File: src/rtl/zed_led_sequencer.sv
// zed_led_sequencer: drives ZedBoard user LEDs LD7..LD0 through four display modes
// (SELFTEST 0xAB, COUNT, WALK, BOUNCE). BTNU is synchronized, debounced and advances
// the mode. A prescaler sets the pattern step rate.
// Latency: a held BTNU first sampled at edge k updates MODE/LD at edge k+1+DEBOUNCE_CYCLES;
// steps land every TICK_DIV cycles after reset or a mode change. No backpressure.
// Ports: GCLK clock; BTNC synchronous active-high reset; BTNU async mode button;
//        LD[7:0] registered LED drive; MODE[1:0] registered current mode.
// Optional build macro ZED_LED_HEARTBEAT_EN: LD[7] becomes a heartbeat that toggles
// on every step tick (reset value 1); the internal pattern is unchanged.
module zed_led_sequencer #(
    parameter int TICK_DIV        = 50_000_000,
    parameter int DEBOUNCE_CYCLES = 1_000_000
) (
    input  logic       GCLK,
    input  logic       BTNC,
    input  logic       BTNU,
    output logic [7:0] LD,
    output logic [1:0] MODE
);

    localparam int PW = $clog2(TICK_DIV);
    localparam int DW = $clog2(DEBOUNCE_CYCLES);
    localparam logic [PW-1:0] P_LAST = PW'(TICK_DIV - 1);
    localparam logic [DW-1:0] D_LAST = DW'(DEBOUNCE_CYCLES - 1);

    localparam logic [1:0] ST_SELFTEST = 2'd0;
    localparam logic [1:0] ST_COUNT    = 2'd1;
    localparam logic [1:0] ST_WALK     = 2'd2;
    localparam logic [1:0] ST_BOUNCE   = 2'd3;

    localparam logic [7:0] PAT_SELFTEST = 8'hAB;

    localparam logic DIR_LEFT  = 1'b0;
    localparam logic DIR_RIGHT = 1'b1;

    logic          s1, s2, stable;
    logic [DW-1:0] dcnt;
    logic [PW-1:0] pcnt;
    logic          adv, tick;
    logic [1:0]    mode, mode_nxt;
    logic [7:0]    pat;
    logic          dir;

    // Advance only on the debounced rising edge; the release update has s2 == 0.
    assign adv      = s2 && !stable && (dcnt == D_LAST);
    assign tick     = (pcnt == P_LAST);
    assign mode_nxt = mode + 2'd1;

    // Synchronizer and debounce
    always_ff @(posedge GCLK) begin
        if (BTNC) begin
            s1     <= 1'b0;
            s2     <= 1'b0;
            stable <= 1'b0;
            dcnt   <= '0;
        end else begin
            s1 <= BTNU;
            s2 <= s1;
            if (s2 != stable) begin
                if (dcnt == D_LAST) begin
                    stable <= s2;
                    dcnt   <= '0;
                end else begin
                    dcnt <= dcnt + 1'b1;
                end
            end else begin
                dcnt <= '0;
            end
        end
    end

    // Prescaler; a mode change restarts the step period.
    always_ff @(posedge GCLK) begin
        if (BTNC || adv || tick)
            pcnt <= '0;
        else
            pcnt <= pcnt + 1'b1;
    end

    // Mode FSM and pattern register. adv takes priority and swallows a coincident tick.
    always_ff @(posedge GCLK) begin
        if (BTNC) begin
            mode <= ST_SELFTEST;
            pat  <= PAT_SELFTEST;
            dir  <= DIR_LEFT;
        end else if (adv) begin
            mode <= mode_nxt;
            case (mode_nxt)
                ST_SELFTEST: pat <= PAT_SELFTEST;
                ST_COUNT:    pat <= 8'h00;
                ST_WALK:     pat <= 8'h01;
                default: begin
                    pat <= 8'h01;
                    dir <= DIR_LEFT;
                end
            endcase
        end else if (tick) begin
            case (mode)
                ST_SELFTEST: pat <= pat;
                ST_COUNT:    pat <= pat + 8'd1;
                ST_WALK:     pat <= {pat[6:0], pat[7]};
                default: begin
                    // Direction flips on the step that lands on an end LED.
                    if (dir == DIR_LEFT) begin
                        pat <= {pat[6:0], 1'b0};
                        if (pat == 8'h40)
                            dir <= DIR_RIGHT;
                    end else begin
                        pat <= {1'b0, pat[7:1]};
                        if (pat == 8'h02)
                            dir <= DIR_LEFT;
                    end
                end
            endcase
        end
    end

`ifdef ZED_LED_HEARTBEAT_EN
    logic hb;

    // Heartbeat follows the effective step ticks and survives mode changes.
    always_ff @(posedge GCLK) begin
        if (BTNC)
            hb <= 1'b1;
        else if (tick && !adv)
            hb <= ~hb;
    end

    assign LD = {hb, pat[6:0]};
`else
    assign LD = pat;
`endif

    assign MODE = mode;

endmodule

File: config.mk
export PLATFORM = asap7
export DESIGN_NAME = zed_led_sequencer
export DESIGN_NICKNAME = d
export VERILOG_FILES = /design/src/rtl/zed_led_sequencer.sv
export SDC_FILE = /design/constraint.sdc
export NUM_CORES = 1
export LEC_CHECK = 0
export BUFFER_PORTS_ARGS = -buffer_cell BUFx4_ASAP7_75t_R
export CAP_MARGIN = 10
export CORE_ASPECT_RATIO = 2
export CORE_MARGIN = 2
export CORE_UTILIZATION = 60
export CORNER = BC
export CTS_BUF_LIST = BUFx16f_ASAP7_75t_R
export DETAILED_ROUTE_END_ITERATION = 8
export PLACE_DENSITY = 0.78
export SYNTH_ARGS = -nofsm -noshare
export SYNTH_HDL_FRONTEND = slang
export SYNTH_SLANG_ARGS = --single-unit
File: constraint.sdc
# times in ps, capacitances in fF
create_clock -name GCLK -period 330 [get_ports GCLK]
set_clock_uncertainty 10 [all_clocks]
set_input_delay 66 -clock GCLK [delete_from_list [all_inputs] [get_ports GCLK]]
set_output_delay 66 -clock GCLK [all_outputs]
set_load 10 [all_outputs]
File: asap7_excerpts/config.mk
# From asap7/config.mk (excerpt)
# A value set with ?= is a default, which the design's own settings replace.
export DONT_USE_CELLS          = *x1p*_ASAP7* *xp*_ASAP7*
export DONT_USE_CELLS          += SDF* ICG*
export IO_PLACER_H             ?= M4
export IO_PLACER_V             ?= M5
export PLACE_DENSITY ?= 0.60
export MIN_ROUTING_LAYER       ?= M2
export MIN_CLK_ROUTING_LAYER   ?= M4
export MAX_ROUTING_LAYER       ?= M7
File: asap7_excerpts/tech.lef
# From asap7/lef/asap7_tech_1x_201209.lef (excerpt)
LAYER M2
  TYPE ROUTING ;
  DIRECTION HORIZONTAL ;
  WIDTH 0.018 ;
  PITCH 0.045 0.036 ;
END M2
LAYER M3
  TYPE ROUTING ;
  DIRECTION VERTICAL ;
  PITCH 0.036 ;
  WIDTH 0.018 ;
END M3
LAYER M4
  TYPE ROUTING ;
  DIRECTION HORIZONTAL ;
  PITCH 0.048 ;
  WIDTH 0.024 ;
END M4
LAYER M5
  TYPE ROUTING ;
  DIRECTION VERTICAL ;
  PITCH 0.048 ;
  WIDTH 0.024 ;
END M5
LAYER M6
  TYPE ROUTING ;
  DIRECTION HORIZONTAL ;
  PITCH 0.064 ;
  WIDTH 0.032 ;
END M6
LAYER M7
  TYPE ROUTING ;
  DIRECTION VERTICAL ;
  PITCH 0.064 ;
  WIDTH 0.032 ;
  TYPE ROUTING ;
  DIRECTION VERTICAL ;
END M7
# From asap7/lef/asap7sc7p5t_28_R_1x_220121a.lef (excerpt)
SITE asap7sc7p5t
  CLASS CORE ;
  SIZE 0.054 BY 0.270 ;
END asap7sc7p5t
File: asap7_excerpts/setRC.tcl
# From asap7/setRC.tcl (excerpt)
# kohm/um and fF/um, for estimates until the routed wires are extracted.
set_layer_rc -layer M2 -resistance 4.62311E-02 -capacitance 1.84542E-01
set_layer_rc -layer M3 -resistance 3.63251E-02 -capacitance 1.53955E-01
set_layer_rc -layer M4 -resistance 2.03083E-02 -capacitance 1.89434E-01
set_layer_rc -layer M5 -resistance 1.93005E-02 -capacitance 1.71593E-01
set_layer_rc -layer M6 -resistance 1.18619E-02 -capacitance 1.76146E-01
set_layer_rc -layer M7 -resistance 1.25311E-02 -capacitance 1.47030E-01
set_wire_rc -signal -resistance 3.23151E-02 -capacitance 1.73323E-01
set_wire_rc -clock -resistance 5.13971E-02 -capacitance 1.44549E-01
File: asap7_excerpts/cells.lib
/* Excerpt of the cell library that the flow read, with its values unchanged. It holds, for a
   selection of cell families, the type with the most instances after synthesis (run 1). It also
   covers part of the worst setup path after synthesis (run 1). Some of that path's arcs have their
   delay table, with only the index points near the path's slews and loads. The other tables are
   samples, cut to their first index points. All files have the units and conditions of the first.
   Everything else is left out. */
/* asap7/lib/NLDM/asap7sc7p5t_INVBUF_RVT_FF_nldm_220122.lib.gz */
library (asap7sc7p5t_INVBUF_RVT_FF_nldm_211120) {
  delay_model : table_lookup;
  capacitive_load_unit (1,ff);
  leakage_power_unit : "1pW";
  time_unit : "1ps";
  voltage_unit : "1V";
  input_threshold_pct_fall : 50;
  input_threshold_pct_rise : 50;
  nom_temperature : 0;
  nom_voltage : 0.77;
  output_threshold_pct_fall : 50;
  output_threshold_pct_rise : 50;
  slew_lower_threshold_pct_fall : 10;
  slew_lower_threshold_pct_rise : 10;
  slew_upper_threshold_pct_fall : 90;
  slew_upper_threshold_pct_rise : 90;
  operating_conditions (PVT_0P77V_0C) {
    process : 1;
    temperature : 0;
    voltage : 0.77;
  }
  cell (INVx1_ASAP7_75t_R) {
    area : 0.04374;
    leakage_power () {
      value : 32.6162;
    }
    pin (Y) {
      direction : output;
      function : "!A";
    }
    pin (A) {
      direction : input;
      capacitance : 0.683716;
      rise_capacitance : 0.683678;
      fall_capacitance : 0.683716;
    }
  }
}
/* asap7/lib/NLDM/asap7sc7p5t_SIMPLE_RVT_FF_nldm_211120.lib.gz */
library (asap7sc7p5t_SIMPLE_RVT_FF_nldm_250407) {
  lu_table_template (delay_template_7x7) {
    variable_1 : input_net_transition;
    variable_2 : total_output_net_capacitance;
  }
  power_lut_template (power_template_7x7) {
    variable_1 : input_transition_time;
    variable_2 : total_output_net_capacitance;
  }
  cell (AND2x2_ASAP7_75t_R) {
    area : 0.08748;
    pin (Y) {
      direction : output;
      function : "(A * B)";
      timing () {
        related_pin : "B";
        timing_sense : positive_unate;
        timing_type : combinational;
        cell_rise (delay_template_7x7) {
          index_1 ("5, 10");
          index_2 ("1.44, 2.88");
          values ( \
            "14.5526, 17.064", \
            "16.0074, 18.5079" \
          );
        }
      }
    }
    pin (A) {
      direction : input;
      capacitance : 0.565527;
      rise_capacitance : 0.565527;
      fall_capacitance : 0.554236;
    }
    pin (B) {
      direction : input;
      capacitance : 0.577011;
      rise_capacitance : 0.576139;
      fall_capacitance : 0.577011;
    }
  }
  cell (AND3x1_ASAP7_75t_R) {
    area : 0.08748;
    cell_leakage_power : 64.4823;
    leakage_power () {
      value : 64.4823;
    }
    pin (Y) {
      direction : output;
      function : "(A * B * C)";
      internal_power () {
        related_pin : "C";
        rise_power (power_template_7x7) {
          index_1 ("5, 10, 20");
          index_2 ("0.72, 1.44, 2.88");
          values ( \
            "0.362125, 0.371959, 0.383826", \
            "0.351447, 0.361175, 0.373079", \
            "0.34154, 0.347904, 0.358508" \
          );
        }
      }
    }
    pin (A) {
      direction : input;
      capacitance : 0.653322;
      rise_capacitance : 0.652422;
      fall_capacitance : 0.653322;
    }
    pin (B) {
      direction : input;
      capacitance : 0.612447;
      rise_capacitance : 0.612447;
      fall_capacitance : 0.601276;
    }
    pin (C) {
      direction : input;
      capacitance : 0.645417;
      rise_capacitance : 0.645417;
      fall_capacitance : 0.633478;
    }
  }
  cell (NAND2x1_ASAP7_75t_R) {
    area : 0.08748;
    cell_leakage_power : 73.0228;
    leakage_power () {
      value : 73.0228;
    }
    pin (Y) {
      direction : output;
      function : "(!A) + (!B)";
    }
    pin (A) {
      direction : input;
      capacitance : 1.07898;
      rise_capacitance : 1.07898;
      fall_capacitance : 1.04531;
    }
    pin (B) {
      direction : input;
      capacitance : 1.08055;
      rise_capacitance : 1.07894;
      fall_capacitance : 1.08055;
    }
  }
  cell (OR3x1_ASAP7_75t_R) {
    area : 0.08748;
    pin (Y) {
      direction : output;
      function : "(A) + (B) + (C)";
      timing () {
        related_pin : "C";
        timing_sense : positive_unate;
        timing_type : combinational;
        cell_fall (delay_template_7x7) {
          index_1 ("20, 40, 80");
          index_2 ("1.44, 2.88");
          values ( \
            "24.8895, 29.1497", \
            "27.5249, 31.9081", \
            "31.6153, 36.1276" \
          );
        }
      }
    }
    pin (A) {
      direction : input;
      capacitance : 0.653695;
      rise_capacitance : 0.653695;
      fall_capacitance : 0.652467;
    }
    pin (B) {
      direction : input;
      capacitance : 0.613187;
      rise_capacitance : 0.60146;
      fall_capacitance : 0.613187;
    }
    pin (C) {
      direction : input;
      capacitance : 0.646268;
      rise_capacitance : 0.633163;
      fall_capacitance : 0.646268;
    }
  }
  cell (OR5x1_ASAP7_75t_R) {
    area : 0.11664;
    pin (Y) {
      direction : output;
      function : "(A) + (B) + (C) + (D) + (E)";
      timing () {
        related_pin : "D";
        timing_sense : positive_unate;
        timing_type : combinational;
        cell_fall (delay_template_7x7) {
          index_1 ("20, 40");
          index_2 ("2.88, 5.76, 11.52");
          values ( \
            "41.9195, 50.4247, 65.15", \
            "44.7668, 53.2798, 68.0244" \
          );
        }
      }
      timing () {
        related_pin : "E";
        timing_sense : positive_unate;
        timing_type : combinational;
        cell_fall (delay_template_7x7) {
          index_1 ("20, 40");
          index_2 ("2.88, 5.76, 11.52");
          values ( \
            "42.1233, 50.6051, 65.3382", \
            "44.5211, 53.0345, 67.7755" \
          );
        }
      }
    }
    pin (A) {
      direction : input;
      capacitance : 0.56734;
      rise_capacitance : 0.56734;
      fall_capacitance : 0.565436;
    }
    pin (B) {
      direction : input;
      capacitance : 0.522478;
      rise_capacitance : 0.511084;
      fall_capacitance : 0.522478;
    }
    pin (C) {
      direction : input;
      capacitance : 0.520474;
      rise_capacitance : 0.508527;
      fall_capacitance : 0.520474;
    }
    pin (D) {
      direction : input;
      capacitance : 0.52088;
      rise_capacitance : 0.508005;
      fall_capacitance : 0.52088;
    }
    pin (E) {
      direction : input;
      capacitance : 0.561649;
      rise_capacitance : 0.547954;
      fall_capacitance : 0.561649;
    }
  }
  cell (XOR2x2_ASAP7_75t_R) {
    area : 0.16038;
    pin (Y) {
      direction : output;
      function : "(A * !B) + (!A * B)";
      timing () {
        related_pin : "B";
        timing_sense : non_unate;
        timing_type : combinational;
        cell_rise (delay_template_7x7) {
          index_1 ("10, 20, 40");
          index_2 ("1.44, 2.88, 5.76");
          values ( \
            "25.3921, 28.0178, 32.4869", \
            "28.3523, 30.9757, 35.4471", \
            "32.7811, 35.3928, 39.8584" \
          );
        }
      }
    }
    pin (A) {
      direction : input;
      capacitance : 0.995826;
      rise_capacitance : 0.918719;
      fall_capacitance : 0.995826;
    }
    pin (B) {
      direction : input;
      capacitance : 1.08174;
      rise_capacitance : 1.08174;
      fall_capacitance : 1.0752;
    }
  }
}
/* asap7/lib/NLDM/asap7sc7p5t_SEQ_RVT_FF_nldm_220123.lib */
library (asap7sc7p5t_SEQ_RVT_FF_nldm_220123) {
  lu_table_template (delay_template_7x7) {
    variable_1 : input_net_transition;
    variable_2 : total_output_net_capacitance;
  }
  power_lut_template (passive_power_template_7x1) {
    variable_1 : input_transition_time;
  }
  cell (DFFHQNx1_ASAP7_75t_R) {
    area : 0.2916;
    leakage_power () {
      value : 150.698;
    }
    pin (QN) {
      direction : output;
      function : "IQN";
      timing () {
        related_pin : "CLK";
        timing_sense : non_unate;
        timing_type : rising_edge;
        cell_fall (delay_template_7x7) {
          index_1 ("5, 10");
          index_2 ("2.88, 5.76");
          values ( \
            "41.5655, 50.4255", \
            "43.095, 51.954" \
          );
        }
      }
    }
    pin (CLK) {
      direction : input;
      capacitance : 0.52201;
      rise_capacitance : 0.517449;
      fall_capacitance : 0.52201;
      internal_power () {
        when : "(!D * !QN)";
        fall_power (passive_power_template_7x1) {
          index_1 ("5, 10, 20");
          values ( \
            "0.729938, 0.724046, 0.718802" \
          );
        }
      }
    }
    pin (D) {
      direction : input;
      capacitance : 0.62135;
      rise_capacitance : 0.62135;
      fall_capacitance : 0.619256;
    }
    ff (IQN,IQNN) {
      clocked_on : "CLK";
      next_state : "!D";
    }
  }
}
Use of the excerpt's cells after synthesis (run 1)
{"lib_cell": "DFFHQNx1", "count": 60, "area_um2": 17.496}
{"lib_cell": "AND3x1", "count": 42, "area_um2": 3.674}
{"lib_cell": "NAND2x1", "count": 39, "area_um2": 3.412}
{"lib_cell": "INVx1", "count": 27, "area_um2": 1.181}
{"lib_cell": "OR3x1", "count": 25, "area_um2": 2.187}
{"lib_cell": "AND2x2", "count": 19, "area_um2": 1.662}
{"lib_cell": "OR5x1", "count": 8, "area_um2": 0.933}
{"lib_cell": "XOR2x2", "count": 7, "area_um2": 1.123}
{"lib_cell": "types not in the excerpt (22)", "count": 115, "area_um2": 12.524}
{"lib_cell": "total", "count": 342, "area_um2": 44.192}

Slew, load and delay along the worst setup path after synthesis (run 1)
No wires, ideal clock.
{"block": "synth_path_start", "path_type": "register to register", "launch_clk_at_ps": 0.0}
{"lib_cell": "DFFHQNx1", "pins": "CLK -> QN", "edges": "rise -> fall", "input_slew_ps": 0.0, "load_fF": 4.02, "arc_delay_ps": 43.5, "out_arrival_ps": 43.5}
{"lib_cell": "OR5x1", "pins": "E -> Y", "edges": "fall -> fall", "input_slew_ps": 30.1, "load_fF": 4.03, "arc_delay_ps": 46.7, "out_arrival_ps": 90.3}
{"lib_cell": "OR5x1", "pins": "D -> Y", "edges": "fall -> fall", "input_slew_ps": 28.2, "load_fF": 3.46, "arc_delay_ps": 44.8, "out_arrival_ps": 135.1}
{"lib_cell": "OR5x1", "pins": "E -> Y", "edges": "fall -> fall", "input_slew_ps": 25.5, "load_fF": 3.40, "arc_delay_ps": 44.3, "out_arrival_ps": 179.4}
{"lib_cell": "OR3x1", "pins": "C -> Y", "edges": "fall -> fall", "input_slew_ps": 25.2, "load_fF": 1.71, "arc_delay_ps": 26.4, "out_arrival_ps": 205.8}
{"lib_cell": "XOR2x2", "pins": "B -> Y", "edges": "fall -> rise", "input_slew_ps": 13.7, "load_fF": 0.58, "arc_delay_ps": 24.9, "out_arrival_ps": 230.7}
{"lib_cell": "AND2x2", "pins": "B -> Y", "edges": "rise -> rise", "input_slew_ps": 6.5, "load_fF": 0.62, "arc_delay_ps": 13.6, "out_arrival_ps": 244.3}
{"block": "synth_path_end", "arrival_ps": 244.3, "t_required_ps": 305.0, "setup_slack_ps": 60.7}

==> impl_metrics.yaml, run 1 <==
outcome:
  status: "finished clean"
drt:
  wire_per_inst_um: 1.783
  wl_um: 797
  viasPerCell: 6.781
  drtAntennaViolNets: 0
  vias: 3031
  drc: 0
  drtIter0Drc: 33
  dr.pass1.iters: 4
die:
  io_pins: 13
  die_height_um: 16.14
  start_util_pct: 62.06
  die_area_um2: 162.5
  num_rows: 44
  core-area_um2: 71.21
  die_w_um: 10.07
pwr:
  p_clk_share_pct: 55.2
  pwr-share-seq_pct: 41.3
  power_switching_w: 0.0001438
  total_power_w: 0.0006876
  vdd_drop_max_v: 0.004646
  powerDensity_nw_per_um2: 13660
  p_int_w: 0.0005437
  power_frac_comb_pct: 3.5
  power_leakage_nw: 32.00
  swShare_pct: 20.92
timing:
  maxSlewHeadroom_pct: 77.16
  period_share_pct: 86.98
  grt_setup_unrepaired: "false"
  hold_viol: 0
  max_freq_ghz: 3.484
  timing.setup.tns_ps: 0
  worst_pin_slew_ps: 73.07
  setup_viol: 0
  slew_viol_final: 0
  min_period_ps: 287.0
placement:
  hpwlAfterDp_um: 609.7
  dpl_cell_area_um2: 47.12
  routabilityCongestion: 0.5463
  io_buffers: 12
layout:
  layout-drive-gt1-share_pct: 24.79
  fillers: 393
  finalInstanceArea_um2: 50.34
  mostFrequentLayoutCell: "DFFHQNx1"
  antenna_cells: 0
  multiInputGateArea_um2: 24.57
  final_cell_mix: "DFFHQNx1, AND3x1, NAND2x1"
  seqCellArea_um2: 17.50
  area_growth_pct: 13.92
  layout.nets: 358
cts:
  cts_setup_buffers: 0
  numClockSinks: 60
  numCtsBuffers: 9
  cts_resized: 0
  clockRootBuffer: "BUFx16f"
  cts_tree: "done"
  clock_latency_ps: 38
  cts_buffer_depth: 2
  cts_max_level: 3
  cts_hold_buf: 0
  path_clk_slew_ps: 7
critical_path:
  slowest_delay_ps: 49
  rr_startpoint: "dcnt[0]$_SDFF_PP0_"
  cp-end-kind: "flop"
  path_depth: 7
  critPathKind: "reg2reg"
  worstPathCellList: "OR5x1 > OR4x1 > OR4x2 > AND2x4 > OA21x2 > BUFx3 > AND2x2"
  slowest_stage: "OR5x1"
  crit_fanout: 15
  cp_num_buf_inv: 1
  reg2reg_to: "pcnt[1]$_SDFF_PP0_"
  cp-startpoint: "dcnt[0]$_SDFF_PP0_"
  cpLargestDelayFamily: "simple AND/OR/NAND/NOR gates"
  arrival_ps: 308
  cp-start-kind: "flop"
  crit_required_ps: 351
  crit_end: "pcnt[1]$_SDFF_PP0_"
  rrSetupSlack_ps: 43
  ff2ff_path_depth: 7
global_route:
  grt_use_total_pct: 6.216
  gr-total-overflow: 0
  grt_max_degree: 17
  grt_pass1_wl_mm: 1.320
  first_global_vias: 2999
synth:
  yosys_warnings: 1
  ys_ff_latch: 60
  syn_nets: 345
  synth.distinct_cells: 30
  synth_area_um2: 44.19
  ys_seq_area_share_pct: 39.59
  syn_avg_cell_area_um2: 0.1292
  synth_cells: 342
flow_run:
  maxCapViolCount: 0
min_path:
  min_path_cells: 1
  min_from: "s1$_SDFF_PP0_"
  min_path_type: "reg2reg"
flip-flops by register name (all words and copies together), names as in the netlist:
| name | cells |
|---|---|
| s1 | 1 |
| s2 | 1 |
| stable | 1 |
| pcnt | 26 |
| dcnt | 20 |
| dir | 1 |
| MODE | 2 |
| LD | 8 |
metrics by stage:
stage / util [%] / std cells / setup slack, ps / hold WS, ps
global route: 70.70 / 447 / 35.47 / 25.08
CTS: 70.70 / 447 / 44.11 / 24.06
floorplan: - / 342 / 60.72 / 22.73
detailed placement: 66.18 / 432 / 46.40 / 23.65
finish: 70.70 / 447 / 42.98 / 23.78
global placement: 66.18 / 432 / 49.76 / 23.22
final cells by class:
class	instances	area share [%]
clock buffers	9	5.734
clock inverters	6	0.6661
inverters	27	2.346
multi-input cells	244	48.80
flip-flops and latches	60	34.75
well taps	88	5.097
repair buffers	13	2.606
cell families (layout without fill, tap and decap cells):
group                  count (synthesis)  count (layout)  share of synthesized area (%)
XOR/XNOR                              13              13                          4.718
AND/OR/NAND/NOR                      184             184                          38.37
flip-flops                            60              60                          39.59
buffers and inverters                 38              55                          4.817
AO/OA/AOI/OAI                         47              47                          12.50
cells in the mapped netlist:
| cell type | count | share of area [%] |
|---|---|---|
| OR4x2 | 1 | 0.26 |
| AOI21x1 | 4 | 1.1 |
| OAI21x1 | 12 | 3.2 |
| AOI221x1 | 1 | 0.46 |
| OR5x1 | 8 | 2.1 |
| NAND2x1 | 39 | 7.7 |
| AND2x2 | 19 | 3.8 |
| NOR2x1 | 9 | 1.8 |
| OR4x1 | 11 | 2.5 |
| AND5x1 | 5 | 1.3 |
| AO221x1 | 6 | 2.0 |
| AO33x2 | 1 | 0.33 |
| XNOR2x2 | 6 | 2.2 |
| BUFx2 | 9 | 1.5 |
| DFFHQNx1 | 60 | 40 |
| OA211x2 | 9 | 2.4 |
| AOI211x1 | 1 | 0.40 |
| XOR2x2 | 7 | 2.5 |
| AND2x4 | 1 | 0.33 |
| AND3x1 | 42 | 8.3 |
| AO21x1 | 9 | 1.8 |
| NAND3x1 | 1 | 0.36 |
| OA21x2 | 3 | 0.69 |
| NOR3x1 | 1 | 0.36 |
| INVx1 | 27 | 2.7 |
| BUFx6f | 2 | 0.66 |
| AND4x1 | 6 | 1.4 |
| OR2x2 | 16 | 3.2 |
| AO32x1 | 1 | 0.26 |
| OR3x1 | 25 | 4.9 |
worst min path at each step:
stage                          endpoint
after global placement    s2$_SDFF_PP0_
after detailed placement  s2$_SDFF_PP0_
final                     s2$_SDFF_PP0_
after floorplan           s2$_SDFF_PP0_
after CTS                 s2$_SDFF_PP0_
after global routing      s2$_SDFF_PP0_
power by group through the flow:
| stage | registers (W) | clock network, W | logic (W) |
|---|---|---|---|
| after floorplan | 0.000288 | 0 | 0.0000253 |
| final | 0.000284 | 0.000379 | 0.0000243 |
| after CTS | 0.000284 | 0.000381 | 0.0000244 |
| after global placement | 0.000290 | 0 | 0.0000239 |
| after detailed placement | 0.000290 | 0 | 0.0000243 |
| after global routing | 0.000284 | 0.000392 | 0.0000255 |
routing by layer:
metal	GRT usage, %	vias to the layer above	wire [um]
M1	-	1236	-
M2	10.03	1678	247
M3	15.32	96	490
M4	2.043	21	34
M5	2.126	0	24
M6	0	0	0
M7	0	-	0
Note: power is estimated with default switching activity, not from simulation.
==> run 2, diff against run 1 <==
==> constraint.sdc (replaced) <==
# times in ps, capacitances in fF
create_clock -name GCLK -period 280 [get_ports GCLK]
set_clock_uncertainty 10 [all_clocks]
set_input_delay 0 -clock GCLK [delete_from_list [all_inputs] [get_ports GCLK]]
set_output_delay 0 -clock GCLK [all_outputs]
set_load 10 [all_outputs]
==> run 2 against run 1 <==
Effect of this change: non-clock buffer count grew 18; sequential power grew 18%; largest cell class unchanged; critical endpoint unchanged; core utilization grew 3.0 points; sequential share of layout area shrank 1.4 points; largest power group unchanged; wire length grew 2.3%; first-iteration DRC count shrank 27%.
==> impl_metrics.yaml, run 2 (same netlist as run 1, synthesis figures left out) <==
placement:
  dp.cells: 443
  dpl_cell_area_um2: 48.08
  io_buffers: 12
  hpwlAfterDp_um: 610.6
  routabilityCongestion: 0.5515
timing:
  min_period_ps: 264.0
  worst_pin_slew_ps: 54.35
  max_freq_ghz: 3.788
  period_share_pct: 94.30
  setup_viol: 0
  maxSlewHeadroom_pct: 83.02
  hold_viol: 0
  grt_setup_unrepaired: "false"
  timing.setup.tns_ps: 0
  slew_viol_final: 0
cts:
  numCtsBuffers: 9
  cts_max_level: 3
  cts_tree: "done"
  cts_resized: 0
  cts_setup_buffers: 0
  path_clk_slew_ps: 9
  clock_latency_ps: 38
  clockRootBuffer: "BUFx16f"
  cts_buffer_depth: 2
  numClockSinks: 60
layout:
  largest_register_ff_count: 26
  mostFrequentLayoutCell: "DFFHQNx1"
  area_growth_pct: 18.77
  final_cell_mix: "DFFHQNx1, AND3x1, NAND2x1"
  antenna_cells: 0
  finalInstanceArea_um2: 52.49
  fillers: 381
  final_cells: 466
  layout-drive-gt1-share_pct: 29.10
  regMostFlops: "pcnt"
  layout.nets: 376
die:
  die_w_um: 10.07
  io_pins: 13
  die_area_um2: 162.5
  num_rows: 44
  die_height_um: 16.14
  start_util_pct: 62.06
  core-area_um2: 71.21
critical_path:
  critPathKind: "reg2reg"
  ff2ff_path_depth: 7
  arrival_ps: 285
  cp-start-kind: "flop"
  cp-end-kind: "flop"
  crit_fanout: 11
  slowest_delay_ps: 46
  worstPathCellList: "OR5x1 > OR4x1 > OR4x2 > AND2x4 > OA21x2 > BUFx3 > AND2x2"
  crit_required_ps: 301
  slowest_stage: "OR5x1"
min_path:
  min_path_type: "in2reg"
  min_path_cells: 5
drt:
  drtIter0Drc: 24
  wl_um: 815
  wire_per_inst_um: 1.749
  vias: 3139
  drc: 0
  viasPerCell: 6.736
  dr.pass1.iters: 4
  drtAntennaViolNets: 0
pwr:
  power_leakage_nw: 34.66
  total_power_w: 0.0008961
  vdd_drop_max_v: 0.004854
  powerDensity_nw_per_um2: 17070
global_route:
  grt_max_degree: 17
  grt_use_total_pct: 6.406
  grt_pass1_wl_mm: 1.365
  gr-total-overflow: 0
  first_global_vias: 3075
outcome:
  status: "finished clean"
flow_run:
  maxCapViolCount: 0
[run 2: changes by cell type in the layout (fill, tap and decap cells not counted), sizes merged]
cell / previous run / this run
INV: 33 / 32
BUF: 22 / 42
[run 2: repair_timing]
item                       in CTS  in global routing
setup endpoints to repair       0                  0
hold endpoints to repair       11                  0
hold buffers                    7                  0
[run 2: metrics by stage]
step / util, % / hold WS [ps] / setup slack (ps)
floorplan: - / -7.847 / 10.72
global placement: 67.53 / 8.046 / 22.59
detailed placement: 67.53 / 8.229 / 20.07
CTS: 73.71 / 6.046 / 18.84
global route: 73.71 / 6.268 / 12.46
finish: 73.71 / 5.844 / 15.97
[run 2: layout make-up]
cell class | count | area (um2) | share of cell area [%]
multi-input combinational | 244 | 24.57 | 46.81
sequential | 60 | 17.50 | 33.33
clock buffer | 11 | 3.528 | 6.722
timing repair buffer | 31 | 2.785 | 5.306
tap | 88 | 2.566 | 4.889
inverter | 27 | 1.181 | 2.250
clock inverter | 5 | 0.3645 | 0.6944
[run 2: worst paths after layout]
kind	from	to	slack, ps
worst max-delay path	dcnt[2]$_SDFF_PP0_	pcnt[1]$_SDFF_PP0_	16
worst min-delay path	BTNU	s1$_SDFF_PP0_	6
worst max register to register	dcnt[2]$_SDFF_PP0_	pcnt[1]$_SDFF_PP0_	16
worst min register to register	s1$_SDFF_PP0_	s2$_SDFF_PP0_	24
[run 2: power by group]
part | switching [W] | internal [W]
logic | 0.0000157 | 0.0000158
clock network | 0.000168 | 0.000363
registers | 0.00000429 | 0.000330
total | 0.000187 | 0.000709
[run 2: routing by layer]
metal  share of wire (%)  routed length (um)  GRT usage (%)  up-vias
M1                     -                   -              -     1273
M2                    31                 253          10.47     1717
M3                    61                 498          15.80      123
M4                   4.5                  37          1.816       26
M5                   3.2                  26          2.299        0
M6                     0                   0              0        0
M7                     0                   0              0        -
[run 2: critical path, delay by kind of cell (launching register included)]
kind            cells  cell delay [ps]
buf+inv             1               23
simple gates        5              156
flops               1               42
compound gates      1               22
==> run 3, diff against run 2 <==
--- a/config.mk
+++ b/config.mk
@@ -14,6 +14,7 @@
 export CTS_BUF_LIST = BUFx16f_ASAP7_75t_R
 export DETAILED_ROUTE_END_ITERATION = 8
 export PLACE_DENSITY = 0.78
+export REMOVE_ABC_BUFFERS = 1
 export SYNTH_ARGS = -nofsm -noshare
 export SYNTH_HDL_FRONTEND = slang
 export SYNTH_SLANG_ARGS = --single-unit
==> run 3 against run 2 <==
Effect of this change: worst setup slack gained 1.2 ps; via count shrank 0.16%; critical path type unchanged; largest power group unchanged; critical endpoint unchanged; combinational power is essentially flat; total power shrank 8.4%; clock power shrank 14%; highest routed layer unchanged.
==> impl_metrics.yaml, run 3 (same netlist as run 1, synthesis figures left out) <==
pwr:
  vdd_drop_max_v: 0.005476
  power_leakage_nw: 33.87
  powerDensity_nw_per_um2: 15840
  total_power_w: 0.0008207
die:
  die_w_um: 10.07
  num_rows: 44
  start_util_pct: 62.06
  core-area_um2: 71.21
  die_height_um: 16.14
  io_pins: 13
  die_area_um2: 162.5
min_path:
  min_path_type: "in2reg"
  min_from: "BTNU"
cts:
  numCtsBuffers: 9
  cts_tree: "done"
  numClockSinks: 60
  cts_buffer_depth: 2
  cts_max_level: 3
  path_clk_slew_ps: 8
  clockRootBuffer: "BUFx16f"
  clock_latency_ps: 37
placement:
  place_ws_ps: 20.72
  io_buffers: 12
  hpwlAfterDp_um: 600.8
  routabilityCongestion: 0.5293
critical_path:
  crit_fanout: 10
  cp-startpoint: "dcnt[1]$_SDFF_PP0_"
  cp-end-kind: "flop"
  cp-start-kind: "flop"
  critPathKind: "reg2reg"
  crit_required_ps: 300
  rr_startpoint: "dcnt[1]$_SDFF_PP0_"
  arrival_ps: 283
timing:
  worst_pin_slew_ps: 59.27
  slew_viol_final: 0
  setup_viol: 0
  min_period_ps: 262.8
  period_share_pct: 93.87
  grt_setup_unrepaired: "false"
  layout_setup_ws_ps: 17.17
  maxSlewHeadroom_pct: 81.48
  max_freq_ghz: 3.805
  hold_viol: 0
  timing.setup.tns_ps: 0
  holdWs_ps: 8.155
global_route:
  grt_use_total_pct: 6.219
  grt_pass1_wl_mm: 1.335
  first_global_vias: 2974
  gr-total-overflow: 0
  grt_max_degree: 17
layout:
  largest_register_ff_count: 26
  layout.nets: 375
  antenna_cells: 0
  area_growth_pct: 17.22
  regMostFlops: "pcnt"
  final_cell_mix: "DFFHQNx1, AND3x1, NAND2x1"
  layout-drive-gt1-share_pct: 28.72
  mostFrequentLayoutCell: "DFFHQNx1"
  final_core_util_pct: 72.75
drt:
  drtIter0Drc: 33
  drtAntennaViolNets: 0
  dr.pass1.iters: 4
  viasPerCell: 6.754
  wire_per_inst_um: 1.724
  wl_um: 800
  vias: 3134
  drc: 0
flow_run:
  maxCapViolCount: 0
outcome:
  status: "finished clean"
## run 3: cell count changes in the layout (fill, tap and decap cells not counted), sizes merged
cell / delta
BUF: -3
INV: +1
## run 3: report_power, final
part | total [W] | switching, W | internal (W) | leakage [nW]
registers | 0.000335 | 0.00000434 | 0.000330 | 9.67
logic | 0.0000313 | 0.0000156 | 0.0000157 | 21.0
clock network | 0.000455 | 0.000155 | 0.000300 | 3.20
## run 3: repair_timing
action                    in CTS  in global routing
hold endpoints to repair      10                  0
setup buffers                  0                  0
resized for setup              0                  0
hold buffers                   7                  0
## run 3: worst paths after layout
path | end | slack (ps) | cells past startpoint
setup / recovery | pcnt[1]$_SDFF_PP0_ | 17 | 7
hold / removal | s1$_SDFF_PP0_ | 8 | 5
setup reg to reg | pcnt[1]$_SDFF_PP0_ | 17 | 7
hold reg to reg | s2$_SDFF_PP0_ | 24 | 1
## run 3: per-stage QoR
step / std cells / cell area (um2)
final: 464 / 51.80
after global routing: 464 / 51.80
after CTS: 464 / 51.80
after detailed placement: 442 / 48.00
after global placement: 442 / 48.00
after floorplan: 331 / 43.24
## run 3: layout make-up
type | count | area, um2
Fill cell | 353 | 19.41
Clock inverter | 6 | 0.4082
Inverter | 27 | 1.181
Multi-Input combinational cell | 244 | 24.57
Clock buffer | 9 | 2.887
Tap cell | 88 | 2.566
Timing Repair Buffer | 30 | 2.697
Sequential cell | 60 | 17.50
## run 3: routing by layer
layer | wire, um | up-vias | GRT usage [%] | share of wire [%]
M1 | - | 1270 | - | -
M5 | 20 | 0 | 2.398 | 2.5
M6 | 0 | 0 | 0 | 0
M2 | 280 | 1714 | 11.36 | 35
M7 | 0 | - | 0 | 0
M3 | 462 | 132 | 14.48 | 58
M4 | 37 | 18 | 1.438 | 4.6
## run 3: critical path, cell delays in order (launching register included)
cell      delay, ps
DFFHQNx1         45
OR5x1            38
OR4x1            37
OR4x2            43
AND2x4           19
OA21x2           21
BUFx3            23
AND2x2           18
